`config.mk`:
```
export PLATFORM = ihp-sg13g2
export DESIGN_NAME = l_output_credit_ctrl_flat
export DESIGN_NICKNAME = d
export VERILOG_FILES = /design/src/rtl/noc_rr_pkg.sv /design/src/rtl/l_output_credit_ctrl_if.sv /design/src/rtl/noc_credit_counter.sv /design/src/rtl/l_output_credit_ctrl.sv /design/src/flat_wrapper.sv
export SDC_FILE = /design/constraint.sdc
export NUM_CORES = 1
export LEC_CHECK = 0
export ABC_AREA = 1
export ABC_CLOCK_PERIOD_IN_PS = 1600
export BUFFER_PORTS_ARGS = -buffer_cell sg13g2_buf_2
export CAP_MARGIN = 20
export CORE_MARGIN = 25
export CORE_UTILIZATION = 35
export CTS_CLUSTER_SIZE = 5
export DETAILED_ROUTE_END_ITERATION = 12
export MAX_ROUTING_LAYER = Metal4
export PLACE_DENSITY_LB_ADDON = 0.1
export SYNTH_ARGS = -nofsm -noshare
export SYNTH_HDL_FRONTEND = slang
export SYNTH_SLANG_ARGS = --single-unit
```
`constraint.sdc`:
```
create_clock -name clk -period 1.6 [get_ports clk]
set_input_delay 0.32 -clock clk [delete_from_list [all_inputs] [get_ports clk]]
set_output_delay 0.32 -clock clk [all_outputs]
set_load 0.01 [all_outputs]
```
`src/rtl/noc_rr_pkg.sv`:
```
// Shared NoC router types: port encodings, lock FSM states,
// default widths and the grant-to-port decoder.
package noc_rr_pkg;

  typedef enum logic [2:0] {
    PORT_N    = 3'd0,
    PORT_S    = 3'd1,
    PORT_W    = 3'd2,
    PORT_E    = 3'd3,
    PORT_L    = 3'd4,
    PORT_NONE = 3'd7
  } port_e;

  typedef enum logic {
    LOCK_IDLE   = 1'b0,
    LOCK_LOCKED = 1'b1
  } lock_state_e;

  localparam int DEF_FLIT_W       = 32;
  localparam int DEF_CREDIT_DEPTH = 4;

  // grant bits ordered {e, w, s, n}; non-one-hot maps to NONE
  function automatic port_e grant_to_port(
    input logic [3:0] gnt
  );
    port_e p;
    p = PORT_NONE;
    if ($onehot(gnt)) begin
      unique case (1'b1)
        gnt[0]:  p = PORT_N;
        gnt[1]:  p = PORT_S;
        gnt[2]:  p = PORT_W;
        gnt[3]:  p = PORT_E;
        default: p = PORT_NONE;
      endcase
    end
    return p;
  endfunction

endpackage

```
`src/rtl/l_output_credit_ctrl_if.sv`:
```
// Arbiter/crossbar/NI-facing bundle of the L output controller.
// slave = the controller, master = its environment.
interface l_output_credit_ctrl_if #(
  parameter int FLIT_W = noc_rr_pkg::DEF_FLIT_W
);

  logic              grant_n_i;
  logic              grant_s_i;
  logic              grant_w_i;
  logic              grant_e_i;
  logic [FLIT_W-1:0] xbar_flit_i;
  logic              xbar_head_i;
  logic              xbar_tail_i;
  logic              ni_credit_return_i;

  logic [FLIT_W-1:0] l_flit_o;
  logic              l_valid_o;
  logic              downstream_credit_o;
  logic              change_order_o;
  logic              locked_o;
  logic [2:0]        lock_src_o;
  logic              err_o;

  modport slave (
    input  grant_n_i,
    input  grant_s_i,
    input  grant_w_i,
    input  grant_e_i,
    input  xbar_flit_i,
    input  xbar_head_i,
    input  xbar_tail_i,
    input  ni_credit_return_i,
    output l_flit_o,
    output l_valid_o,
    output downstream_credit_o,
    output change_order_o,
    output locked_o,
    output lock_src_o,
    output err_o
  );

  modport master (
    output grant_n_i,
    output grant_s_i,
    output grant_w_i,
    output grant_e_i,
    output xbar_flit_i,
    output xbar_head_i,
    output xbar_tail_i,
    output ni_credit_return_i,
    input  l_flit_o,
    input  l_valid_o,
    input  downstream_credit_o,
    input  change_order_o,
    input  locked_o,
    input  lock_src_o,
    input  err_o
  );

endinterface

```
`src/rtl/noc_credit_counter.sv`:
```
// Saturating downstream credit counter, reset to full depth.
// Shared by all router output controllers.
module noc_credit_counter
  import noc_rr_pkg::*;
#(
  parameter int CREDIT_DEPTH = DEF_CREDIT_DEPTH
) (
  input  logic clk,
  input  logic rst,
  input  logic i_dec,
  input  logic i_inc,
  output logic [$clog2(CREDIT_DEPTH+1)-1:0] o_count,
  output logic o_nonzero,
  output logic o_overflow
);

  localparam int CNT_W = $clog2(CREDIT_DEPTH + 1);
  localparam logic [CNT_W-1:0] MAX = CNT_W'(CREDIT_DEPTH);

  logic [CNT_W-1:0] r_count;
  logic             w_at_max;
  logic             w_at_zero;

  assign w_at_max  = (r_count == MAX);
  assign w_at_zero = (r_count == '0);

  // simultaneous inc and dec cancel out
  always_ff @(posedge clk or posedge rst) begin
    if (rst) begin
      r_count <= MAX;
    end else if (i_dec && !i_inc && !w_at_zero) begin
      r_count <= r_count - 1'b1;
    end else if (i_inc && !i_dec && !w_at_max) begin
      r_count <= r_count + 1'b1;
    end
  end

  assign o_count    = r_count;
  assign o_nonzero  = !w_at_zero;
  assign o_overflow = i_inc && !i_dec && w_at_max;

endmodule

```
`src/rtl/l_output_credit_ctrl.sv`:
```
// L output port controller: flit register, credits, packet lock.
// Optional L_CREDIT_EARLY_RETURN_EN lets a same-cycle NI return act as credit.
module l_output_credit_ctrl
  import noc_rr_pkg::*;
#(
  parameter int FLIT_W       = DEF_FLIT_W,
  parameter int CREDIT_DEPTH = DEF_CREDIT_DEPTH
) (
  input  logic clk,
  input  logic reset,
  l_output_credit_ctrl_if.slave io
);

  localparam int CNT_W = $clog2(CREDIT_DEPTH + 1);

  localparam logic [0:0] S_IDLE   = LOCK_IDLE;
  localparam logic [0:0] S_LOCKED = LOCK_LOCKED;

  logic [FLIT_W-1:0] r_flit;
  logic              r_valid;
  logic              r_chg;
  logic [0:0]        r_state;
  port_e             r_lock_src;
  logic              r_err;

  logic [3:0]        w_gnt;
  logic              w_any;
  logic              w_one;
  port_e             w_src;
  logic              w_legal;
  logic              w_early_ret;
  logic              w_credit_ok;
  logic              w_send;
  logic              w_head_err;
  logic              w_err_set;
  logic [CNT_W-1:0]  w_count;
  logic              w_nonzero;
  logic              w_overflow;
  logic              w_at_zero;
  logic [0:0]        w_state_nxt;
  port_e             w_src_nxt;
  logic              w_chg;

  noc_credit_counter #(
    .CREDIT_DEPTH (CREDIT_DEPTH)
  ) u_cnt (
    .clk        (clk),
    .rst        (reset),
    .i_dec      (w_send),
    .i_inc      (io.ni_credit_return_i),
    .o_count    (w_count),
    .o_nonzero  (w_nonzero),
    .o_overflow (w_overflow)
  );

  assign w_gnt = {io.grant_e_i, io.grant_w_i,
                  io.grant_s_i, io.grant_n_i};
  assign w_any = |w_gnt;
  assign w_one = $onehot(w_gnt);
  assign w_src = grant_to_port(w_gnt);

  assign w_legal = (r_state == S_IDLE) ||
                   (w_src == r_lock_src);

`ifdef L_CREDIT_EARLY_RETURN_EN
  assign w_early_ret = io.ni_credit_return_i;
`else
  assign w_early_ret = 1'b0;
`endif

  assign w_at_zero   = (w_count == '0);
  assign w_credit_ok = w_nonzero || w_early_ret;
  assign w_send      = w_one && w_legal && w_credit_ok;

  // a headless flit in IDLE is still forwarded, only flagged
  assign w_head_err = w_send && (r_state == S_IDLE) &&
                      !io.xbar_head_i;

  assign w_err_set = (w_any && !w_one) ||
                     (w_one && !w_legal) ||
                     (w_one && w_at_zero && !w_early_ret) ||
                     w_head_err ||
                     w_overflow;

  always_comb begin
    w_state_nxt = r_state;
    w_src_nxt   = r_lock_src;
    w_chg       = 1'b0;
    unique case (r_state)
      S_IDLE: begin
        if (w_send && io.xbar_head_i) begin
          if (io.xbar_tail_i) begin
            w_chg = 1'b1;
          end else begin
            w_state_nxt = S_LOCKED;
            w_src_nxt   = w_src;
          end
        end
      end
      S_LOCKED: begin
        if (w_send && io.xbar_tail_i) begin
          w_state_nxt = S_IDLE;
          w_src_nxt   = PORT_NONE;
          w_chg       = 1'b1;
        end
      end
      default: begin
        w_state_nxt = S_IDLE;
        w_src_nxt   = PORT_NONE;
      end
    endcase
  end

  always_ff @(posedge clk or posedge reset) begin
    if (reset) begin
      r_flit     <= '0;
      r_valid    <= 1'b0;
      r_chg      <= 1'b0;
      r_state    <= S_IDLE;
      r_lock_src <= PORT_NONE;
      r_err      <= 1'b0;
    end else begin
      r_valid    <= w_send;
      r_chg      <= w_chg;
      r_state    <= w_state_nxt;
      r_lock_src <= w_src_nxt;
      r_err      <= r_err || w_err_set;
      if (w_send) begin
        r_flit <= io.xbar_flit_i;
      end
    end
  end

  assign io.l_flit_o            = r_flit;
  assign io.l_valid_o           = r_valid;
  assign io.change_order_o      = r_chg;
  assign io.locked_o            = (r_state == S_LOCKED);
  assign io.lock_src_o          = r_lock_src;
  assign io.err_o               = r_err;
  assign io.downstream_credit_o = w_credit_ok;

endmodule

```
`src/flat_wrapper.sv`:
```
// flat-port wrapper written by rule: the top's interface ports become plain ports
module l_output_credit_ctrl_flat import noc_rr_pkg::*;
#(
  parameter int FLIT_W       = DEF_FLIT_W,
  parameter int CREDIT_DEPTH = DEF_CREDIT_DEPTH
)
  (clk, reset, io_grant_n_i, io_grant_s_i, io_grant_w_i, io_grant_e_i, io_xbar_flit_i, io_xbar_head_i, io_xbar_tail_i, io_ni_credit_return_i, io_l_flit_o, io_l_valid_o, io_downstream_credit_o, io_change_order_o, io_locked_o, io_lock_src_o, io_err_o);
  l_output_credit_ctrl_if #(.FLIT_W(FLIT_W)) io_i ();
  input  logic clk;
  input  logic reset;
  input wire logic [$bits(io_i.grant_n_i)-1:0] io_grant_n_i;
  input wire logic [$bits(io_i.grant_s_i)-1:0] io_grant_s_i;
  input wire logic [$bits(io_i.grant_w_i)-1:0] io_grant_w_i;
  input wire logic [$bits(io_i.grant_e_i)-1:0] io_grant_e_i;
  input wire logic [$bits(io_i.xbar_flit_i)-1:0] io_xbar_flit_i;
  input wire logic [$bits(io_i.xbar_head_i)-1:0] io_xbar_head_i;
  input wire logic [$bits(io_i.xbar_tail_i)-1:0] io_xbar_tail_i;
  input wire logic [$bits(io_i.ni_credit_return_i)-1:0] io_ni_credit_return_i;
  output wire logic [$bits(io_i.l_flit_o)-1:0] io_l_flit_o;
  output wire logic [$bits(io_i.l_valid_o)-1:0] io_l_valid_o;
  output wire logic [$bits(io_i.downstream_credit_o)-1:0] io_downstream_credit_o;
  output wire logic [$bits(io_i.change_order_o)-1:0] io_change_order_o;
  output wire logic [$bits(io_i.locked_o)-1:0] io_locked_o;
  output wire logic [$bits(io_i.lock_src_o)-1:0] io_lock_src_o;
  output wire logic [$bits(io_i.err_o)-1:0] io_err_o;
  assign io_i.grant_n_i = io_grant_n_i;
  assign io_i.grant_s_i = io_grant_s_i;
  assign io_i.grant_w_i = io_grant_w_i;
  assign io_i.grant_e_i = io_grant_e_i;
  assign io_i.xbar_flit_i = io_xbar_flit_i;
  assign io_i.xbar_head_i = io_xbar_head_i;
  assign io_i.xbar_tail_i = io_xbar_tail_i;
  assign io_i.ni_credit_return_i = io_ni_credit_return_i;
  assign io_l_flit_o = io_i.l_flit_o;
  assign io_l_valid_o = io_i.l_valid_o;
  assign io_downstream_credit_o = io_i.downstream_credit_o;
  assign io_change_order_o = io_i.change_order_o;
  assign io_locked_o = io_i.locked_o;
  assign io_lock_src_o = io_i.lock_src_o;
  assign io_err_o = io_i.err_o;
  l_output_credit_ctrl #(.FLIT_W(FLIT_W), .CREDIT_DEPTH(CREDIT_DEPTH)) u_core (.clk(clk), .reset(reset), .io(io_i));
endmodule
```
* Word-level counts from Yosys, hierarchy flattened *
Cells that the tools add are included.

storage, ports and cells
  register bits = 42
  bits in latches = 0
  RAM bits = 0
  bits in read-only memories = 0
  input port bits = 41
  output and inout port bits = 40
  logic and storage cells = 66
  memories = 0

cells by class
  add/subtract/negate cells = 5
  $mul = 0
  div/mod/pow operators = 0
  order comparisons = 0
  equality and inequality tests = 6
  shift-type cells = 0
  multiplexer cells = 16
  bitwise operators = 1
  reduce and logical (&&, ||, !) cells = 31

operators with widths
  operator                                                             number
  3-bit 2-to-1 mux                                                     6
  1-bit logical AND                                                    14
  3-bit case mux with 4 select lines                                   1
  1-bit logical NOT                                                    7
  1-bit logical OR                                                     6
  1-bit 2-to-1 mux                                                     6
  2-bit inequality test (second input constant)                        3
  3-bit case mux with 2 select lines                                   1
  1-bit by 1-bit adder with 2-bit output                               2
  1-bit case mux with 2 select lines                                   2
  4-bit OR reduction                                                   1
  3-bit by 1-bit adder with 3-bit output (second input constant)       1
  3-bit adder                                                          1
  3-bit by 1-bit == test with 1-bit output (second input constant)     1
  3-bit == test                                                        1
  3-bit == test (second input constant)                                1
  3-bit logical NOT                                                    1
  3-bit AND reduction                                                  1
  3-bit by 1-bit subtractor with 3-bit output (second input constant)  1
  2-bit nonzero test                                                   1
  1-bit inverter                                                       1

* Longest topological paths before layout *
Gate-level depths: netlist of the first run.

  depth in word-level cells = 13
  mapped depth = 13
  depth with buffers taken out = 12

* Modules after synthesis *
From an unflattened synthesis of the first run, not the netlist that was laid out.

second synthesis, totals
  cells, all modules = 164
  area, all modules = 3411.1 sq um

modules (own cells, without submodules)
  module                times used  cells an instance  area each (sq um)  sequential area each (sq um)
  l_output_credit_ctrl  1           131                3021.0             1910.6
  noc_credit_counter    1           33                 390.1              147.0

* Least setup slack after synthesis of the first run *
Ideal clock, no wire load.

  kind = in2reg
  from = input io_grant_e_i
  to = register u_core.u_cnt.r_count[2], in the netlist u_core.u_cnt.o_count[2]
  setup time = 123 ps
  data arrival time = 1112 ps
  data required time = 1477 ps
  slack = 366 ps
  cell stages on the path = 10
  buffers on the path = 1
  path through = nor2_2 > nand3_1 > nand2_1 > nand3_1 > nand2_2 > buf_8 > nand2_2 > nand2_2 > nand2_2 > xnor2_1

between the ends
  word-level cells in the longest chain between the ends = 12
  elaborated cells between the ends (all ways) = 16
  those cells by class = add/sub: 2; eq/ne: 2; mux: 3; reduce/logical: 9

RTL lines
  item                                                          RTL line                                      RTL
  start, declared                                               flat_wrapper.sv:14                            input wire logic [$bits(io_i.grant_e_i)-1:0] io_grant_e_i;
  1-bit by 1-bit adder with 2-bit output (not written as such)  noc_rr_pkg.sv:28, l_output_credit_ctrl.sv:59
  3-bit adder (not written as such)                             noc_rr_pkg.sv:28, l_output_credit_ctrl.sv:59
  3-bit by 1-bit == test with 1-bit output                      noc_rr_pkg.sv:28, l_output_credit_ctrl.sv:59
  3-bit 2-to-1 mux                                              noc_rr_pkg.sv:28                              if ($onehot(gnt)) begin
  3-bit == test                                                 l_output_credit_ctrl.sv:63                    (w_src == r_lock_src);
  1-bit logical OR                                              l_output_credit_ctrl.sv:62                    assign w_legal = (r_state == S_IDLE) ||
  1-bit logical AND (*) (2 in a row)                            l_output_credit_ctrl.sv:73                    assign w_send = w_one && w_legal && w_credit_ok;
  1-bit logical NOT                                             noc_credit_counter.sv:33                      end else if (i_inc && !i_dec && !w_at_max) begin
  1-bit logical AND (2 in a row)                                noc_credit_counter.sv:33
  2-bit nonzero test (no line)                                  --
  end signal, assigned                                          noc_credit_counter.sv:32                      r_count <= r_count - 1'b1;
  end signal, assigned                                          noc_credit_counter.sv:34                      r_count <= r_count + 1'b1;
  end, declared                                                 noc_credit_counter.sv:20                      logic [CNT_W-1:0] r_count;

Mark *: on every way between the ends. The rest lies on a longest branch, timed or not.
A chain may end at the register's enable or synchronous reset.

* Worst setup path in the final report of the first run *
  from = input io_grant_s_i
  to = register u_core.r_flit[21], in the netlist u_core.io.l_flit_o[21]

between the ends
  word-level cells in the longest chain between the ends = 8
  elaborated cells between the ends (all ways) = 9
  those cells by class = add/sub: 2; eq/ne: 2; mux: 2; reduce/logical: 3

RTL lines
  item                                                          RTL line                                      RTL
  start, declared                                               flat_wrapper.sv:12                            input wire logic [$bits(io_i.grant_s_i)-1:0] io_grant_s_i;
  1-bit by 1-bit adder with 2-bit output (not written as such)  noc_rr_pkg.sv:28, l_output_credit_ctrl.sv:59
  3-bit adder (not written as such)                             noc_rr_pkg.sv:28, l_output_credit_ctrl.sv:59
  3-bit by 1-bit == test with 1-bit output                      noc_rr_pkg.sv:28, l_output_credit_ctrl.sv:59
  3-bit 2-to-1 mux                                              noc_rr_pkg.sv:28
  3-bit == test                                                 l_output_credit_ctrl.sv:63
  1-bit logical OR                                              l_output_credit_ctrl.sv:62
  1-bit logical AND (*) (2 in a row)                            l_output_credit_ctrl.sv:73
  end signal, assigned                                          l_output_credit_ctrl.sv:129                   r_flit <= io.xbar_flit_i;
  end, declared                                                 l_output_credit_ctrl.sv:19                    logic [FLIT_W-1:0] r_flit;

Marks and branches as above.

==> impl_metrics.py, run 1 <==
metrics = {
    "synth": {
        "synthMuxAreaShare_pct": 17.4,
        "yosys.area.top_type": "dfrbpq_1",
        "synth_comb_area_leader": "multiplexers",
        "synthTopCellsByArea": "dfrbpq_1 62%, mux2_1 17%, nand2_1 3.3%",
        "synthCells": 150,
        "syn-num-nets": 191,
        "synthSimpleGateAreaFrac_pct": 12.3,
        "ys_seq_elements": 42,
        "syn_avg_cell_area_um2": 22.3,
        "synth_cell_types": 18,
        "yosysTopAreaCellShare_pct": 61.6,
        "synth-compound-area-share_pct": 1.90,
        "synth_xor_area_share_pct": 1.30,
        "netlist_area_um2": 3340,
        "ys_seq_area_share_pct": 61.6,
        "yosysWarnings": 1,
    },
    "place": {
        "io_buffers": 80,
        "dp.cells": 242,
        "dpl.hpwl_mm": 5.96,
        "gp_congestion": 0.708,
    },
    "floorplan": {
        "fp.dieW_um": 148,
        "n_tap_cell": 0,
        "coreArea_um2": 9160,
        "start_util_pct": 36.5,
        "num_rows": 25,
        "dieHeight_um": 148,
        "die_area_um2": 21800,
        "pin_count": 81,
    },
    "sta": {
        "rsz0062_at_grt": "no",
        "setup-tns-final_ps": 0,
        "hold_viol": 0,
        "layout_worst_path_cycle_share_pct": 79.4,
        "fin_crit_ps": 1270,
        "timing.fmax_mhz": 787,
        "finalSetupViolations": 0,
        "finalClockSkew_ps": 3.97,
        "slew_viol_final": 0,
        "worst_slew_pin_slew_ps": 237,
        "drv_fanout": 0,
        "slew_headroom_pct": 90.5,
    },
    "worst_setup_path": {
        "path_delay_family": "simple AND/OR/NAND/NOR gates",
        "crit_buf_inv": 3,
        "required_ps": 1710,
        "crit_fanout": 7,
        "critPathCaptureType": "flop",
        "r2r_start": "u_core.u_cnt.o_count[1]",
        "crit_path_frequent_cell": "nand2_1",
        "endpoint": "u_core.io.l_flit_o[21]",
        "critPathMaxStageDelay_ps": 190,
        "critPathKind": "primary input to flop",
        "path_depth": 11,
        "cp-start-kind": "primary input",
        "rrSetupSlack_ps": 370,
        "rr_worst_depth": 9,
        "r2r-end": "u_core.io.l_flit_o[21]",
        "crit_chain": "buf_2, nor2_2, nand2_1, nand2_1, nand2_1, nand2_1, nand3_1, nand2_2, buf_8, buf_2, mux2_1",
        "startpoint": "io_grant_s_i",
        "cpMaxStageDelayCell": "mux2_1",
        "cp.arrival_ps": 1380,
    },
    "detailed_routing": {
        "drt_iter0_markers": 76,
        "firstDrtPassIters": 3,
        "totalWireLength_mm": 7.29,
        "routedWlPerCell_um": 28.4,
        "wl_metal3_mm": 3.43,
        "drcViolationCount": 0,
        "ant_nets": 0,
        "num_vias": 1350,
        "metal2Wirelength_mm": 3.84,
        "vias_per_cell": 5.25,
        "metal4_length_um": 23,
    },
    "cells_and_area": {
        "fin_nets": 294,
        "mostFrequentLayoutCell": "buf_2",
        "antennaDiodeCount": 0,
        "fin_cells": 257,
        "syn_to_final_growth_pct": 28.8,
        "final_cell_mix": "86 x buf_2, 42 x dfrbpq_1, 32 x mux2_1",
        "drive_gt1_share_pct": 42.8,
    },
    "clock_network": {
        "cts_buffers": 9,
        "cts_buffer_depth": 2,
        "cts.sinks": 42,
        "hold_buffers": 0,
        "cts_resized": 0,
        "htreeDepth": 3,
        "cts_tree": "done",
        "clock_tree.root_cell": "buf_4",
        "clk_pin_slew_worst_paths_ps": 40,
        "cts_setup_buffers": 0,
        "insertion_delay_ps": 230,
    },
    "min_path": {
        "hold_path.class": "primary input to flop",
    },
    "global_routing": {
        "grt_start_max_net_pins": 9,
        "grt_first_pass_wirelength_mm": 11.0,
        "grt_usage_pct": 6.63,
        "antenna_found_initial": 0,
        "overflow": 0,
        "grt_pass1_vias": 1569,
    },
    "run_status": {
        "status": "finished, final reports clean",
    },
    "power": {
        "p_sw_share_pct": 23.5,
        "p_switching_uw": 921,
        "seq_power_share_pct": 57.7,
        "p_comb_share_pct": 30.5,
        "p_int_uw": 2990,
        "p_clk_share_pct": 11.8,
        "p_per_area_nw_per_um2": 910,
        "ir_drop_mv": 6.23,
        "power.leakage_uw": 0.326,
    },
    "flow_run": {
        "maxCapViolations": 0,
    },
}
flip-flops by register name (all words and copies together) (netlist names):
| register | count |
|---|---|
| u_core.u_cnt.o_count | 3 |
| u_core.io.err_o | 1 |
| u_core.io.locked_o | 1 |
| u_core.io.lock_src_o | 3 |
| u_core.io.l_flit_o | 32 |
| u_core.io.l_valid_o | 1 |
| u_core.io.change_order_o | 1 |
worst min-delay path by stage:
stage	startpoint	end	slack, ps	cells past startpoint
2_1_floorplan	u_core.u_cnt.o_count[2]	u_core.u_cnt.o_count[2]	270	1
3_3_place_gp	u_core.u_cnt.o_count[0]	u_core.u_cnt.o_count[0]	290	1
3_5_place_dp	u_core.u_cnt.o_count[2]	u_core.u_cnt.o_count[2]	290	1
4_1_cts	io_xbar_flit_i[15]	u_core.io.l_flit_o[15]	260	2
5_1_grt	io_xbar_flit_i[14]	u_core.io.l_flit_o[14]	250	2
6_report	io_xbar_flit_i[15]	u_core.io.l_flit_o[15]	280	2
worst register-to-register path, stage delays in order, from the launching register on:
cell and delay (ps):
dfrbpq_1 220, nor2_2 80, nand2_1 70, nand2_1 60, a21oi_1 70, nand3_1 120, nand2_2 80, buf_8 100
buf_2 140, mux2_1 190
per-stage QoR:
step           hold slack [ps]  worst slack [ps]  util (%)  instance area (um^2)  total power, uW
6_report                   278               330      47.0                  4300             3920
5_1_grt                    254               226      47.0                  4300             4160
4_1_cts                    263               333      47.0                  4300             3990
3_5_place_dp               287              90.6      45.2                  4140             3510
3_3_place_gp               288               124      45.1                  4130             3500
2_1_floorplan              270               340         -                  3340             2970
power groups by stage:
stage / combinational, uW / clock (uW) / sequential (uW)
4_1_cts: 1240 / 483 / 2270
3_5_place_dp: 1230 / 0 / 2280
6_report: 1190 / 462 / 2260
2_1_floorplan: 627 / 0 / 2340
5_1_grt: 1330 / 525 / 2310
3_3_place_gp: 1220 / 0 / 2280
layout make-up:
type | count | area (um^2)
inverter | 16 | 92.5
sequential | 42 | 2060
fill | 561 | 4860
timing repair buffer | 96 | 893
clock inverter | 6 | 32.7
clock buffer | 9 | 131
multi-input combinational | 88 | 1100
cell usage after synthesis:
library cell	count
nand2_2	7
xnor2_1	1
inv_1	15
nand4_1	2
dfrbpq_1	42
nor3_1	1
xor2_1	2
a21oi_1	3
or2_1	1
buf_8	4
nor2_1	2
nand2b_1	3
o21ai_1	4
mux2_1	32
nor2_2	4
nand2_1	15
nand3_1	11
inv_4	1
layer usage:
layer	track usage [%]	vias to the layer above	part of all wire (%)
Metal5	-	-	0
Metal4	0.0423	0	0.32
Metal3	7.96	4	47
Metal2	11.5	603	53
Metal1	-	743	-
cells by family (layout without fill, tap and decap cells):
logic type	count (synthesis)	in the layout
and+or+nand+nor	46	46
DFF	42	42
muxes	32	32
buffers and inverters	20	127
AOI/OAI and AO/OA	7	7
xor gates and xnor gates	3	3
No activity file was read; power rests on OpenSTA's default activity.
==> run 2, diff against run 1 <==
Settings changed: ABC_AREA 1 to 0, ABC_CLOCK_PERIOD_IN_PS 1600 to 1290.
Clock period 1.6 ns to 1.29 ns, I/O delays scaled along.
==> impl_metrics.py, run 2 <==
metrics = {
    "synth": {
        "ys_seq_elements": 42,
        "syn-num-nets": 189,
        "postSynth.topFlopCell": "dfrbpq_1",
        "yosys.area.top_type": "dfrbpq_1",
        "yosysTopAreaCellShare_pct": 60.5,
        "synthCells": 148,
        "yosysMostFrequentCell": "dfrbpq_1",
        "yosysWarnings": 1,
        "synthTopCellsByCount": "42 x dfrbpq_1, 35 x mux2_1, 9 x inv_1, 9 x nand2_1, 9 x nor2_1",
        "ys_seq_area_share_pct": 60.5,
        "synthTopCellsByArea": "dfrbpq_1 60%, mux2_1 19%, o21ai_1 2.1%",
        "netlist_area_um2": 3400,
        "syn_avg_cell_area_um2": 23.0,
        "synth_cell_types": 24,
    },
    "cells_and_area": {
        "syn_to_final_growth_pct": 31.3,
        "mostFrequentLayoutCell": "buf_2",
        "antennaDiodeCount": 0,
        "largest_reg_flops": 32,
        "fin_nets": 302,
        "final_cell_mix": "85 x buf_2, 41 x dfrbpq_1, 35 x mux2_1",
        "drive_gt1_share_pct": 38.5,
        "fin_area_um2": 4470,
        "final_core_util_pct": 48.3,
    },
    "worst_setup_path": {
        "required_ps": 1410,
        "path_delay_family": "compound AO/OA/AOI/OAI gates",
        "cpMaxStageDelayCell": "dfrbpq_2",
        "cp-start-kind": "flop",
        "rrSetupSlack_ps": 150,
        "critPathCaptureType": "flop",
        "crit_chain": "nor2b_1, a21oi_1, o21ai_1, o21ai_1, buf_4, buf_2, mux2_1",
        "startpoint": "u_core.io.lock_src_o[1]",
        "crit_buf_inv": 2,
        "crit_path_frequent_cell": "o21ai_1",
        "critPathMaxStageDelay_ps": 210,
        "cp.arrival_ps": 1260,
        "critPathKind": "flop to flop",
        "crit_fanout": 7,
        "r2r_start": "u_core.io.lock_src_o[1]",
    },
    "floorplan": {
        "coreArea_um2": 9250,
        "dieHeight_um": 149,
        "num_rows": 25,
        "n_tap_cell": 0,
        "die_area_um2": 22100,
        "fp.dieW_um": 149,
        "start_util_pct": 36.8,
        "pin_count": 81,
    },
    "clock_network": {
        "htreeDepth": 3,
        "clk_pin_slew_worst_paths_ps": 50,
        "cts_buffers": 9,
        "hold_buffers": 0,
        "clock_tree.root_cell": "buf_4",
        "cts_buffer_depth": 2,
        "insertion_delay_ps": 230,
        "cts.sinks": 42,
        "cts_tree": "done",
    },
    "detailed_routing": {
        "totalWireLength_mm": 7.34,
        "firstDrtPassIters": 4,
        "routedWlPerCell_um": 27.7,
        "vias_per_cell": 5.26,
        "ant_nets": 0,
        "num_vias": 1394,
        "drt_iter0_markers": 72,
        "drcViolationCount": 0,
    },
    "global_routing": {
        "grt_use_metal4_pct": 0,
        "grt_pass1_vias": 1609,
        "antenna_found_initial": 0,
        "grt_first_pass_wirelength_mm": 10.9,
        "grt_usage_pct": 6.56,
        "grt_start_max_net_pins": 9,
        "grt-busiest-layer": "Metal2",
        "grt_use_metal2_pct": 10.8,
        "grtUsagemetal3_pct": 8.30,
        "overflow": 0,
    },
    "sta": {
        "layout_worst_path_cycle_share_pct": 88.4,
        "worst_slew_pin_slew_ps": 240,
        "setup-tns-final_ps": 0,
        "drv_fanout": 0,
        "finalClockSkew_ps": 3.87,
        "slew_viol_final": 0,
        "fin_crit_ps": 1140,
        "finalSetupViolations": 0,
        "slew_headroom_pct": 90.4,
        "hold_viol": 0,
        "timing.fmax_mhz": 877,
    },
    "place": {
        "gp_congestion": 0.670,
        "io_buffers": 80,
        "placed_area_um2": 4280,
        "dpl.hpwl_mm": 6.00,
    },
    "flow_run": {
        "maxCapViolations": 0,
    },
    "min_path": {
        "min_from": "io_xbar_flit_i[8]",
        "hold_path.class": "primary input to flop",
    },
    "power": {
        "p_total_uw": 4770,
        "power.leakage_uw": 0.326,
        "p_per_area_nw_per_um2": 1070,
        "ir_drop_mv": 6.54,
    },
    "run_status": {
        "status": "finished, final reports clean",
    },
}
-- run 2: cell types whose count changed in the layout (fill, tap and decap cells not counted), sizes merged, moves of 4 or more --
| cell | delta |
|---|---|
| nand2 | -13 |
| nor2b | +5 |
| inv | -7 |
| o21ai | +4 |
| buf | +11 |
| nand3 | -9 |
-- run 2: area by class of cell --
type,instances,area [um^2]
Fill cell,541,4790
Clock inverter,6,32.7
Multi-Input combinational cell,92,1180
Inverter,9,49.0
Clock buffer,9,131
Sequential cell,42,2060
Timing Repair Buffer,107,1010
-- run 2: timing repair --
item / CTS / global route
gates resized for setup: 0 / 1
endpoints found under the hold margin: 0 / 0
setup buffers: 0 / 3
endpoints found under the setup margin: 0 / 10
-- run 2: per-stage QoR --
stage,hold slack (ps),setup WS (ps),instances
3_3_place_gp,304,-7.90,247
4_1_cts,197,87.4,262
3_5_place_dp,296,-44.1,247
6_report,215,149,265
5_1_grt,185,-15.8,265
2_1_floorplan,281,92.0,148
-- run 2: final timing paths --
kind	cells past startpoint	end
hold reg to reg	2	u_core.io.err_o
min in group asynchronous	2	u_core.io.l_flit_o[20]
max in group asynchronous	3	u_core.io.l_flit_o[6]
setup / recovery	7	u_core.io.l_flit_o[4]
hold / removal	2	u_core.io.l_flit_o[8]
setup reg to reg	7	u_core.io.l_flit_o[4]
-- run 2: cell families after synthesis --
group / share of synthesized area [%]
buffers and inverters: 4.75
multiplexers: 18.7
XOR/XNOR: 2.13
flip-flops: 60.5
AND/OR/NAND/NOR: 9.23
AO/OA/AOI/OAI: 4.75
-- run 2: metal layers --
metal / routed length (um) / share of wire (%)
Metal3: 3520 / 48
Metal4: 14 / 0.19
Metal2: 3800 / 52
Metal5: 0 / 0
-- run 2: report_power, final --
part / internal [uW] / switching (uW)
sequential: 2580 / 205
combinational: 828 / 591
clock: 270 / 291
==> run 3, diff against run 2 <==
Settings changed: REMOVE_ABC_BUFFERS set to 1.
==> impl_metrics.py, run 3 (synthesized netlist as in run 2, its figures left out) <==
metrics = {
    "sta": {
        "worst_slew_pin_slew_ps": 237,
        "drv_fanout": 0,
        "finalSetupViolations": 0,
        "layout_worst_path_cycle_share_pct": 89.4,
        "worst_slack_ps": 137,
        "holdWs_ps": 221,
        "finalClockSkew_ps": 3.92,
        "slew_headroom_pct": 90.5,
        "hold_viol": 0,
        "fin_crit_ps": 1150,
        "slew_viol_final": 0,
        "timing.fmax_mhz": 868,
        "rsz0062_at_grt": "no",
    },
    "floorplan": {
        "fp.dieW_um": 149,
        "pin_count": 81,
        "die_area_um2": 22100,
        "n_tap_cell": 0,
        "num_rows": 25,
        "dieHeight_um": 149,
        "coreArea_um2": 9250,
        "start_util_pct": 36.8,
    },
    "detailed_routing": {
        "ant_nets": 0,
        "routedWlPerCell_um": 28.2,
        "drt_iter0_markers": 39,
        "firstDrtPassIters": 4,
        "num_vias": 1411,
        "vias_per_cell": 5.47,
        "drcViolationCount": 0,
        "totalWireLength_mm": 7.28,
    },
    "cells_and_area": {
        "fillCellCount": 564,
        "syn_to_final_growth_pct": 29.9,
        "antennaDiodeCount": 0,
        "mostFrequentLayoutCell": "buf_2",
        "drive_gt1_share_pct": 39.5,
        "fin_nets": 295,
        "largest_reg_flops": 32,
        "final_cell_mix": "83 x buf_2, 41 x dfrbpq_1, 35 x mux2_1",
    },
    "place": {
        "io_buffers": 80,
        "gp_congestion": 0.681,
        "dp_slack_ps": -30.7,
        "dpl.hpwl_mm": 6.03,
    },
    "min_path": {
        "whs_path_depth": 2,
        "min_from": "io_xbar_flit_i[14]",
        "hold_path.class": "primary input to flop",
        "hold_end": "u_core.io.l_flit_o[14]",
    },
    "power": {
        "ir_drop_mv": 8.15,
        "p_per_area_nw_per_um2": 1070,
        "power.leakage_uw": 0.327,
        "p_total_uw": 4740,
    },
    "global_routing": {
        "grt_start_max_net_pins": 9,
        "overflow": 0,
        "grt_usage_pct": 6.44,
        "grt_first_pass_wirelength_mm": 10.8,
        "antenna_found_initial": 0,
        "grt_pass1_vias": 1552,
    },
    "worst_setup_path": {
        "critPathCaptureType": "flop",
        "critPathKind": "flop to flop",
        "required_ps": 1400,
        "rrSetupSlack_ps": 140,
        "crit_chain": "nor2b_1, a21oi_1, o21ai_1, o21ai_1, buf_4, buf_4, mux2_1",
        "cp.arrival_ps": 1260,
        "cpMaxStageDelayCell": "dfrbpq_2",
        "r2r-end": "u_core.io.l_flit_o[6]",
        "rr_worst_depth": 7,
        "critPathMaxStageDelay_ps": 220,
        "crit_fanout": 7,
        "path_delay_family": "compound AO/OA/AOI/OAI gates",
        "cp-start-kind": "flop",
        "r2r_start": "u_core.io.lock_src_o[1]",
        "crit_buf_inv": 2,
    },
    "clock_network": {
        "insertion_delay_ps": 220,
        "clk_pin_slew_worst_paths_ps": 40,
        "cts_buffer_depth": 2,
        "cts_buffers": 9,
        "cts_tree": "done",
        "clock_tree.root_cell": "buf_4",
        "htreeDepth": 3,
        "cts.sinks": 42,
        "hold_buffers": 0,
    },
    "run_status": {
        "status": "finished, final reports clean",
    },
    "flow_run": {
        "maxCapViolations": 0,
    },
}
-- run 3: what timing repair did --
item / in CTS / in global routing
resized for setup: 0 / 3
endpoints found under the setup margin: 0 / 15
setup buffers: 0 / 1
-- run 3: per-layer routing --
layer / vias up / routed length [um] / GRT usage (%)
Metal1: 760 / - / -
Metal2: 637 / 3840 / 11.8
Metal3: 14 / 3340 / 7.27
Metal4: 0 / 107 / 0
Metal5: - / 0 / -
-- run 3: worst max path at each step --
stage / startpoint / to / slack (ps) / cells after the start
CTS: u_core.io.lock_src_o[1] / u_core.io.l_flit_o[1] / 80 / 7
detailed placement: io_grant_w_i / u_core.io.l_flit_o[1] / -30 / 8
finish: u_core.io.lock_src_o[1] / u_core.io.l_flit_o[6] / 140 / 7
global placement: io_grant_w_i / u_core.io.l_flit_o[7] / -30 / 8
floorplan: io_grant_w_i / u_core.u_cnt.o_count[2] / -1190 / 6
global route: u_core.io.lock_src_o[1] / u_core.io.l_flit_o[31] / 30 / 7
-- run 3: report_power, final --
group | total (uW) | switching (uW) | internal, uW
Combinational | 1390 | 576 | 809
Clock | 559 | 289 | 270
Sequential | 2790 | 208 | 2580
-- run 3: metrics by stage --
step / setup TNS, ps / utilization, % / std cells / instance area, um^2
2_1_floorplan: -45530 / - / 143 / 3290
6_report: 0 / 47.8 / 258 / 4420
5_1_grt: 0 / 47.8 / 258 / 4420
4_1_cts: 0 / 47.6 / 257 / 4400
3_5_place_dp: -341 / 45.8 / 242 / 4240
3_3_place_gp: -348 / 45.8 / 242 / 4240
-- run 3: worst reg2reg max path, delay by kind of cell, from the launching register on --
kind                   cells  stage delay [ps]
AO/OA/AOI/OAI              3              290
buffers and inverters      2              280
AND/OR/NAND/NOR            1               80
multiplexers               1              160
flip-flops                 1              220
-- run 3: cell type report --
class                           count  area [um^2]  area share (%)
Sequential cell                    42         2060            46.6
Multi-Input combinational cell     92         1180            26.8
Timing Repair Buffer              100          963            21.8
Clock buffer                        9          131            2.96
Inverter                            9         50.8            1.15
Clock inverter                      6         32.7           0.739
